==> src/rtl/edgeconv_pkg.sv <==
//==========================================================================
// edgeconv_pkg : Sobel weights, width helpers and saturation for edgeconv
// Revision 1.0
//==========================================================================
`default_nettype none

package edgeconv_pkg;

    localparam int C_SOBEL_W_EDGE = 1;
    localparam int C_SOBEL_W_MID  = 2;

    function automatic int grad_w(input int pix_w);
        return pix_w + 3;
    endfunction

    function automatic int mag_w(input int pix_w);
        return pix_w + 4;
    endfunction

    function automatic logic [31:0] saturate(input logic [31:0] mag, input int pix_w);
        logic [31:0] max_v;
        max_v = (32'd1 << pix_w) - 32'd1;
        return (mag > max_v) ? max_v : mag;
    endfunction

endpackage

`default_nettype wire

==> src/rtl/edgeconv_linebuf.sv <==
//==========================================================================
// edgeconv_linebuf : two-row IMG_W x PIX_W shift buffer, async read
// Revision 1.0
//==========================================================================
`default_nettype none

module edgeconv_linebuf
    import edgeconv_pkg::*;
#(
    parameter int IMG_W = 28,
    parameter int PIX_W = 8
) (
    input  logic                     clk,
    input  logic                     wr_en_i,
    input  logic [$clog2(IMG_W)-1:0] col_i,
    input  logic [PIX_W-1:0]         din_i,
    output logic [PIX_W-1:0]         rd0_o,
    output logic [PIX_W-1:0]         rd1_o
);

    // Contents are deliberately not reset; the row counter gates their use.
    logic [PIX_W-1:0] buf0_q [IMG_W];
    logic [PIX_W-1:0] buf1_q [IMG_W];

    always_ff @(posedge clk) begin
        if (wr_en_i) begin
            buf1_q[col_i] <= buf0_q[col_i];
            buf0_q[col_i] <= din_i;
        end
    end

    assign rd0_o = buf0_q[col_i];
    assign rd1_o = buf1_q[col_i];

endmodule

`default_nettype wire

==> src/rtl/edgeconv_sobel_stream.sv <==
//==========================================================================
// edgeconv_sobel_stream : streaming 3x3 Sobel |Gx|+|Gy| with valid/ready
// Optional binary output when EDGECONV_THRESH_EN is defined. Revision 1.0
//==========================================================================
`default_nettype none

module edgeconv_sobel_stream
    import edgeconv_pkg::*;
#(
    parameter int IMG_W  = 28,
    parameter int IMG_H  = 28,
    parameter int PIX_W  = 8,
    parameter int THRESH = 64
) (
    input  logic             clk,
    input  logic             rst_n,
    input  logic             in_valid,
    output logic             in_ready,
    input  logic             in_sof,
    input  logic [PIX_W-1:0] pixel_in,
    output logic             out_valid,
    input  logic             out_ready,
    output logic [PIX_W-1:0] edge_out,
    output logic             out_last
);

    localparam int c_grad_w = grad_w(PIX_W);
    localparam int c_mag_w  = mag_w(PIX_W);
    localparam int c_col_w  = $clog2(IMG_W);
    localparam int c_row_w  = $clog2(IMG_H);
    localparam logic [c_col_w-1:0]  c_col_last = c_col_w'(IMG_W - 1);
    localparam logic [c_row_w-1:0]  c_row_last = c_row_w'(IMG_H - 1);
    localparam logic [c_grad_w-1:0] c_w_edge   = c_grad_w'(C_SOBEL_W_EDGE);
    localparam logic [c_grad_w-1:0] c_w_mid    = c_grad_w'(C_SOBEL_W_MID);

    if (IMG_W < 3 || IMG_H < 3 || PIX_W < 1 || THRESH < 0) begin : g_param_check
        $error("edgeconv_sobel_stream: illegal parameter set");
    end

    function automatic logic [c_grad_w-1:0] wsum(input logic [PIX_W-1:0] a,
                                                 input logic [PIX_W-1:0] m,
                                                 input logic [PIX_W-1:0] b);
        return c_grad_w'(a) * c_w_edge + c_grad_w'(m) * c_w_mid + c_grad_w'(b) * c_w_edge;
    endfunction

    function automatic logic [c_grad_w-1:0] absv(input logic [c_grad_w-1:0] g);
        return g[c_grad_w-1] ? -g : g;
    endfunction

    logic [c_col_w-1:0]        col_q, col_d, w_col;
    logic [c_row_w-1:0]        row_q, row_d, w_row;
    logic [2:0][PIX_W-1:0]     win1_q, win2_q;   // [0]=top, [1]=mid, [2]=bottom
    logic                      out_valid_q, out_valid_d;
    logic [PIX_W-1:0]          edge_q, edge_d;
    logic                      last_q, last_d;
    logic                      w_accept, w_sof, w_gen, w_last;
    logic [PIX_W-1:0]          w_top, w_mid, w_edge;
    logic [c_grad_w-1:0]       w_gx, w_gy;
    logic [c_mag_w-1:0]        w_mag;

    assign in_ready = !out_valid_q || out_ready;
    assign w_accept = in_valid && in_ready;
    assign w_sof    = in_valid && in_sof;
    assign w_col    = w_sof ? '0 : col_q;
    assign w_row    = w_sof ? '0 : row_q;
    assign w_gen    = w_accept && (w_row >= c_row_w'(2)) && (w_col >= c_col_w'(2));
    assign w_last   = (w_row == c_row_last) && (w_col == c_col_last);

    edgeconv_linebuf #(
        .IMG_W (IMG_W),
        .PIX_W (PIX_W)
    ) u_linebuf (
        .clk     (clk),
        .wr_en_i (w_accept),
        .col_i   (w_col),
        .din_i   (pixel_in),
        .rd0_o   (w_mid),
        .rd1_o   (w_top)
    );

    // Left column is c-2 (win2), centre c-1 (win1), right is the live column.
    assign w_gx  = wsum(w_top, w_mid, pixel_in) - wsum(win2_q[0], win2_q[1], win2_q[2]);
    assign w_gy  = wsum(win2_q[2], win1_q[2], pixel_in) - wsum(win2_q[0], win1_q[0], w_top);
    assign w_mag = c_mag_w'(absv(w_gx)) + c_mag_w'(absv(w_gy));

`ifdef EDGECONV_THRESH_EN
    assign w_edge = (w_mag >= c_mag_w'(THRESH)) ? {PIX_W{1'b1}} : '0;
`else
    assign w_edge = PIX_W'(saturate(32'(w_mag), PIX_W));
`endif

    always_comb begin
        col_d       = col_q;
        row_d       = row_q;
        out_valid_d = out_valid_q;
        edge_d      = edge_q;
        last_d      = last_q;
        if (w_accept) begin
            if (w_col == c_col_last) begin
                col_d = '0;
                row_d = (w_row == c_row_last) ? '0 : w_row + c_row_w'(1);
            end else begin
                col_d = w_col + c_col_w'(1);
                row_d = w_row;
            end
        end
        // Output register only moves when the slot is empty or being popped.
        if (in_ready) begin
            out_valid_d = w_gen;
            last_d      = w_gen && w_last;
            if (w_gen) begin
                edge_d = w_edge;
            end
        end
    end

    always_ff @(posedge clk or negedge rst_n) begin
        if (!rst_n) begin
            col_q       <= '0;
            row_q       <= '0;
            win1_q      <= '0;
            win2_q      <= '0;
            out_valid_q <= 1'b0;
            edge_q      <= '0;
            last_q      <= 1'b0;
        end else begin
            col_q       <= col_d;
            row_q       <= row_d;
            out_valid_q <= out_valid_d;
            edge_q      <= edge_d;
            last_q      <= last_d;
            if (w_accept) begin
                win2_q <= win1_q;
                win1_q <= {pixel_in, w_mid, w_top};
            end
        end
    end

    assign out_valid = out_valid_q;
    assign edge_out  = edge_q;
    assign out_last  = last_q;

endmodule

`default_nettype wire

==> config.mk <==
export PLATFORM = ihp-sg13g2
export DESIGN_NAME = edgeconv_sobel_stream
export DESIGN_NICKNAME = d
export VERILOG_FILES = /design/src/rtl/edgeconv_pkg.sv /design/src/rtl/edgeconv_linebuf.sv /design/src/rtl/edgeconv_sobel_stream.sv
export SDC_FILE = /design/constraint.sdc
export NUM_CORES = 1
export LEC_CHECK = 0
export ABC_AREA = 1
export BUFFER_PORTS_ARGS = -buffer_cell sg13g2_buf_2
export CAP_MARGIN = 20
export CELL_PAD_IN_SITES_DETAIL_PLACEMENT = 1
export CELL_PAD_IN_SITES_GLOBAL_PLACEMENT = 1
export CORE_MARGIN = 24
export CORE_UTILIZATION = 35
export CTS_CLUSTER_SIZE = 6
export DETAILED_ROUTE_END_ITERATION = 8
export PLACE_DENSITY_LB_ADDON = 0.1
export SLEW_MARGIN = 25
export SYNTH_ARGS = -nofsm -noshare
export SYNTH_HDL_FRONTEND = slang
export SYNTH_HIERARCHICAL = 1
export SYNTH_SLANG_ARGS = --single-unit
==> constraint.sdc <==
create_clock -name clk -period 4.28 [get_ports clk]
set_input_delay 0.214 -clock clk [delete_from_list [all_inputs] [get_ports clk]]
set_output_delay 0.214 -clock clk [all_outputs]
set_load 0.02 [all_outputs]
## After elaboration in Yosys (flattened, before gate mapping)

Memory sizes are Yosys's and may differ from the RTL's.
Cells that the tools add are included.

| storage, ports and cells | value |
|---|---|
| logic and storage cells | 52 |
| flip-flop bits (word level) | 68 |
| input port bits | 13 |
| output and inout port bits | 11 |
| bits in writable memories | 448 |
| memories | 2 |

| operators by class | value |
|---|---|
| muxes and demuxes | 10 |
| equality and inequality tests | 2 |
| magnitude comparators | 3 |
| $add $sub $neg | 15 |
| reductions and logical operators | 9 |

Memory list:

| name | words | width | read ports | clocked after memory_dff | wr ports | line | source |
|---|---|---|---|---|---|---|---|
| u_linebuf.buf0_q | 28 | 8 | 1 | 0 | 1 | edgeconv_linebuf.sv:22 | `logic [PIX_W-1:0] buf0_q [IMG_W];` |
| u_linebuf.buf1_q | 28 | 8 | 1 | 0 | 1 | edgeconv_linebuf.sv:23 | `logic [PIX_W-1:0] buf1_q [IMG_W];` |

Operators with widths:

| cell | count |
|---|---|
| adder 10 x 8 -> 11 bit | 4 |
| adder 8 x 9 -> 10 bit | 4 |
| two-way mux 5 bit | 5 |
| two-way mux 11 bit | 2 |
| negation 11 bit | 2 |
| subtractor 11 bit | 2 |
| adder 11 x 11 -> 12 bit | 1 |
| greater-than comparator 12 x 8 -> 1 bit (second input constant) | 1 |
| adder 5 x 1 -> 5 bit (second input constant) | 2 |
| equality test 5 bit (second input constant) | 2 |
| greater-or-equal comparator 5 x 2 -> 1 bit (second input constant) | 2 |
| two-way mux 8 bit | 1 |
| logical AND 1 bit | 6 |
| two-way mux 1 bit | 2 |
| AND reduction 2 bit | 1 |
| zero test 1 bit | 1 |
| logical OR 1 bit | 1 |

## Longest topological paths before layout

An unclocked memory read counts as a cell.

| depth | value |
|---|---|
| depth in word-level cells | 11 |
| gate-level depth with buffers | 58 |

## Modules after synthesis

Netlist, hierarchy kept.

By module, submodules not included:

| module | area each (um^2) | times used | cells an instance |
|---|---|---|---|
| edgeconv_linebuf | 42509.9 | 1 | 2539 |
| edgeconv_sobel_stream | 10474.5 | 1 | 836 |

## Least setup slack after synthesis

No wires, ideal clock.

| timing | value |
|---|---|
| path type | input to register |
| start | input port in_sof |
| end | register edge_q[0], in the netlist edge_out[0] |
| data required time | 4.155 ns |
| stages on the path | 55 |
| library setup time | 0.125 ns |
| data arrival time | 4.074 ns |
| slack | 0.081 ns |
| path buffers | 6 |
| cell sequence | nand2_1 -> inv_1 -> buf_1 -> nor2_1 -> inv_2 -> nand2_2 -> buf_16 -> buf_16 -> inv_16 -> buf_8 -> buf_4 -> a22oi_1 -> a21oi_1 -> nor3_1 -> nand3_1 -> inv_1 -> nand2_1 -> nand3_1 -> [19 not listed] -> and2_1 -> buf_4 -> nand2_2 -> xnor2_1 -> nand2_2 -> nand2_2 -> nand2_2 -> nand2_2 -> nand2_2 -> nand2_2 -> nand2_2 -> nand2_2 -> nand2_2 -> nand2_2 -> nand2_2 -> nand2_2 -> nand2b_2 -> a21oi_1 |

| on the way | value |
|---|---|
| word-level cells in the longest chain between the ends | 11 |
| elaborated cells on any way between the ends | 22 |
| those cells by class | 8 x add/sub; 3 x order compare; 5 x mux; 4 x reduce/logical; 2 x memory |

Ends and longest elaborated chain:

| item | line | source |
|---|---|---|
| start, declared | edgeconv_sobel_stream.sv:19 | `input logic in_sof,` |
| logical AND 1 bit * | edgeconv_sobel_stream.sv:63 | `assign w_sof = in_valid && in_sof;` |
| two-way mux 5 bit * | edgeconv_sobel_stream.sv:64 | `assign w_col = w_sof ? '0 : col_q;` |
| net w_col[0] | edgeconv_sobel_stream.sv:50 | `logic [c_col_w-1:0] col_q, col_d, w_col;` |
| memory read (28 x 8 bit) * | - |  |
| net w_top[2] | edgeconv_sobel_stream.sv:57 | `logic [PIX_W-1:0] w_top, w_mid, w_edge;` |
| adder 8 x 9 -> 10 bit | edgeconv_sobel_stream.sv:43 | `return c_grad_w'(a) * c_w_edge + c_grad_w'(m) * c_w_mid + c_grad_w'(b) * c_w_edge;` |
| adder 10 x 8 -> 11 bit | edgeconv_sobel_stream.sv:43 |  |
| subtractor 11 bit | edgeconv_sobel_stream.sv:82 | `assign w_gx = wsum(w_top, w_mid, pixel_in) - wsum(win2_q[0], win2_q[1], win2_q[2]);` |
| negation 11 bit | edgeconv_sobel_stream.sv:47 | `return g[c_grad_w-1] ? -g : g;` |
| two-way mux 11 bit | edgeconv_sobel_stream.sv:47 |  |
| adder 11 x 11 -> 12 bit * | edgeconv_sobel_stream.sv:84 | `assign w_mag = c_mag_w'(absv(w_gx)) + c_mag_w'(absv(w_gy));` |
| greater-than comparator 12 x 8 -> 1 bit | edgeconv_pkg.sv:23 | `return (mag > max_v) ? max_v : mag;` |
| two-way mux 8 bit * | edgeconv_pkg.sv:23 |  |
| end signal, assigned | edgeconv_sobel_stream.sv:130 | `edge_q <= edge_d;` |
| end, declared | edgeconv_sobel_stream.sv:54 | `logic [PIX_W-1:0] edge_q, edge_d;` |

Mark *: on every way through the listed nets, which the timed path passes. The rest lies on a longest branch.
A chain may end at the register's enable or synchronous reset.

## Final worst setup path

| timing | value |
|---|---|
| start | register col_q[0] |
| end | register edge_q[1], in the netlist edge_out[1] |

| on the way | value |
|---|---|
| word-level cells in the longest chain between the ends | 10 |
| elaborated cells on any way between the ends | 18 |
| those cells by class | 8 x add/sub; 2 x order compare; 4 x mux; 2 x reduce/logical; 2 x memory |

Ends and longest elaborated chain:

| item | line | source |
|---|---|---|
| start, declared | edgeconv_sobel_stream.sv:50 |  |
| start signal, assigned | edgeconv_sobel_stream.sv:127 | `col_q <= col_d;` |
| two-way mux 5 bit * | edgeconv_sobel_stream.sv:64 |  |
| net w_col[0] | edgeconv_sobel_stream.sv:50 |  |
| memory read (28 x 8 bit) * | - |  |
| net w_top[4] | edgeconv_sobel_stream.sv:57 |  |
| adder 8 x 9 -> 10 bit | edgeconv_sobel_stream.sv:43 |  |
| adder 10 x 8 -> 11 bit | edgeconv_sobel_stream.sv:43 |  |
| subtractor 11 bit | edgeconv_sobel_stream.sv:82 |  |
| negation 11 bit | edgeconv_sobel_stream.sv:47 |  |
| two-way mux 11 bit | edgeconv_sobel_stream.sv:47 |  |
| adder 11 x 11 -> 12 bit * | edgeconv_sobel_stream.sv:84 |  |
| greater-than comparator 12 x 8 -> 1 bit | edgeconv_pkg.sv:23 |  |
| two-way mux 8 bit * | edgeconv_pkg.sv:23 |  |

Marked as above.

==> impl_metrics.sql <==
INSERT INTO impl_metrics (metric_group, metric, value, unit) VALUES
('run_status', 'status', 'finished, violations left', ''),
('run_status', 'failed_checks', 'max-fanout violations', ''),
('sta', 'max_freq', '0.236', 'GHz'),
('yosys', 'synth_area', '53000', 'um^2'),
('sta', 'finish_stage_setup_viols', '0', ''),
('global_route', 'antenna_found_initial', '0', ''),
('cells_and_area', 'utilization', '42.0', '%'),
('clock_network', 'worst_skew_pair.late_latency', '0.35', 'ns'),
('worst_hold_path', 'hold-path-cell-count', '3', ''),
('clock_network', 'cts_hold_repair.buffers', '0', ''),
('global_route', 'grt_pass1_wl', '182000', 'um'),
('sta', 'worst_slew_margin_rel', '75.2', '%'),
('place', 'place.port_buffers', '23', ''),
('sta', 'fin_worst_skew', '0.0115', 'ns'),
('sta', 'totalNegativeSetupSlack', '0', 'ns'),
('floorplan', 'floorplan.initialDensity', '35.3', '%'),
('critical_path', 'worst-path-max-fanout', '7', ''),
('global_route', 'grt_use_total', '8.27', '%'),
('cells_and_area', 'layout.filler_cells', '10600', ''),
('sta', 'rsz0062_at_grt', 'true', ''),
('routing', 'drt_iter0_drc', '757', ''),
('sta', 'max_fanout_violation_count', '1', ''),
('critical_path', 'timing.rr.end', 'edge_out[1]', ''),
('floorplan', 'n_tap_cell', '0', ''),
('clock_network', 'htree_num_levels', '4', ''),
('routing', 'drt-pass1-iter-count', '4', ''),
('sta', 'hold-worst-slack', '0.115', 'ns'),
('clock_network', 'worst_setup_hold_path_clk_slew', '0.02', 'ns'),
('routing', 'viasPerCell', '5.34', ''),
('clock_network', 'cts.sinks', '516', ''),
('critical_path', 'cp_slowest_stage_delay', '0.19', 'ns'),
('worst_hold_path', 'hold_start', 'out_ready', ''),
('cells_and_area', 'layout_common_cells', '817 x sg13g2_nand2_1, 514 x sg13g2_dfrbpq_1, 482 x sg13g2_buf_1', ''),
('routing', 'metal4_length', '890', 'um'),
('routing', 'metal3_length', '56300', 'um'),
('critical_path', 'criticalPathCategory', 'reg2reg', ''),
('routing', 'vias', '23200', ''),
('floorplan', 'floorplan.core_area', '150000', 'um^2'),
('routing', 'wl_metal2', '63900', 'um'),
('place', 'dp_hpwl', '95600', 'um'),
('worst_hold_path', 'hold_end', 'out_valid', ''),
('clock_network', 'numCtsBuffers', '103', ''),
('yosys', 'sequential_share_of_the_synthesized_area', '47.7', '%'),
('floorplan', 'ports', '24', ''),
('sta', 'final_period_minus_worst_setup_slack', '4.24', 'ns'),
('critical_path', 'cp-start-kind', 'register', ''),
('cells_and_area', 'antenna_cells', '0', ''),
('sta', 'timing_worst_slew_pin_value', '0.621', 'ns'),
('cells_and_area', 'layout-drive-gt1-share', '17.1', '%'),
('sta', 'final-max-slew-violation-count', '0', ''),
('critical_path', 'worstReg2RegStart', 'col_q[0]', ''),
('yosys', 'postSynthRegisterBits', '516', ''),
('global_route', 'global_route.overflow_total', '0', ''),
('yosys', 'synth_area_per_cell', '15.7', 'um^2'),
('clock_network', 'cts.path.max_buffers', '3', ''),
('critical_path', 'cp_common_cell', 'sg13g2_nand2_2', ''),
('floorplan', 'die_h', '437', 'um'),
('critical_path', 'r2r.worst_path.cells', '49', ''),
('routing', 'antenna_left', '0', ''),
('yosys', 'synthFlopType', 'sg13g2_dfrbpq_1', ''),
('yosys', 'synth.lib_cells_used.distinct', '36', ''),
('critical_path', 'critPathArrivalTime', '4.46', 'ns'),
('floorplan', 'floorplan.rows', '102', ''),
('floorplan', 'die_area', '191000', 'um^2'),
('job', 'maxCapViolations', '0', ''),
('sta', 'final_hold_vio_count', '0', ''),
('critical_path', 'timing.critical_path.slowest_stage_cell', 'sg13g2_dfrbpq_2', ''),
('floorplan', 'dieWidth', '437', 'um'),
('routing', 'drc_violations_left', '0', ''),
('global_route', 'grt_max_degree', '17', ''),
('sta', 'final_setup_slack_of_the_worst_path', '0.0434', 'ns');
registers in the layout, summed over array words and instances (netlist names):
| register | cells |
|---|---|
| u_linebuf/buf1_q | 224 |
| win2_q | 24 |
| u_linebuf/buf0_q | 224 |
| edge_out | 8 |
| out_last | 1 |
| out_valid | 1 |
| col_q | 5 |
| win1_q | 24 |
| row_q | 5 |
worst max path at each step:
stage	slack, ns	startpoint	to
floorplan	0.08	in_sof	edge_out[0]
global placement	-0.40	in_valid	edge_out[5]
detailed placement	-0.46	in_valid	edge_out[0]
CTS	-0.01	col_q[0]	edge_out[0]
global route	-0.35	col_q[0]	edge_out[1]
finish	0.04	col_q[0]	edge_out[1]
logic make-up after synthesis:
family / synth area share, %
AOI/OAI and AO/OA: 9.61
xor gates and xnor gates: 3.64
buffers and inverters: 10.1
DFF: 47.7
muxes: 0.342
other: 0.0137
and+or+nand+nor: 28.6
cell usage after synthesis (3+ instances only):
cell type / number / share of area (%)
sg13g2_or2_1: 3 / 0.051
sg13g2_buf_1: 30 / 0.41
sg13g2_a21oi_2: 3 / 0.082
sg13g2_nand3_1: 55 / 0.94
sg13g2_buf_16: 26 / 2.2
sg13g2_buf_8: 79 / 3.5
sg13g2_buf_2: 13 / 0.22
sg13g2_nor2_2: 93 / 1.9
sg13g2_nor3_1: 29 / 0.50
sg13g2_nor2b_1: 169 / 2.9
sg13g2_nor2b_2: 45 / 1.1
sg13g2_xnor2_1: 86 / 2.4
sg13g2_nor2_1: 293 / 4.0
sg13g2_a22oi_1: 137 / 2.8
sg13g2_inv_4: 7 / 0.14
sg13g2_mux2_1: 10 / 0.34
sg13g2_xor2_1: 47 / 1.3
sg13g2_nand4_1: 4 / 0.082
sg13g2_buf_4: 57 / 1.6
sg13g2_dfrbpq_1: 516 / 48
sg13g2_inv_1: 132 / 1.4
sg13g2_nand2_2: 247 / 5.1
sg13g2_nand2_1: 825 / 11
sg13g2_nor3_2: 6 / 0.18
sg13g2_inv_2: 35 / 0.48
sg13g2_a21oi_1: 281 / 4.8
sg13g2_nand2b_1: 22 / 0.38
sg13g2_o21ai_1: 106 / 1.8
sg13g2_a21o_1: 3 / 0.072
sg13g2_and2_1: 7 / 0.12
layer usage:
metal | vias to the layer above | global-route usage (%) | part of all wire (%)
Metal5 | - | 0.0427 | 0.15
Metal4 | 8 | 0.0131 | 0.73
Metal3 | 139 | 14.3 | 46
Metal2 | 10400 | 19.2 | 53
Metal1 | 12700 | - | -
final cells by class:
cell class	instances	area [um^2]	area share, %
timing repair buffer	624	5600	8.90
multi-input combinational	2476	22600	35.8
tie	448	3250	5.16
clock buffer	113	5130	8.14
inverter	177	1140	1.82
sequential	516	25300	40.2
metrics by stage:
step                      std cells  instance area (um^2)
final                          4354                 63000
after floorplan                3822                 56200
after global routing           4354                 63000
after detailed placement       4195                 57100
after global placement         4195                 57100
after CTS                      4328                 62500
critical path: cells and delay by family, from the launching register on:
kind,cells,cell delay [ns]
compound gates,4,0.52
xor+xnor,7,0.98
buf+inv,8,0.59
flops,1,0.19
simple gates,30,1.78
what timing repair did:
| action | 4_1_cts | 5_1_grt |
|---|---|---|
| setup endpoints to repair | 8 | 8 |
| cloned | 0 | 0 |
| resized for setup | 18 | 62 |
| pin swaps | 11 | 64 |
| setup buffers | 21 | 29 |
Power is left out: the tool's default activity adds up to more than one toggle a clock period on the data nets, which glitch-free logic cannot reach.
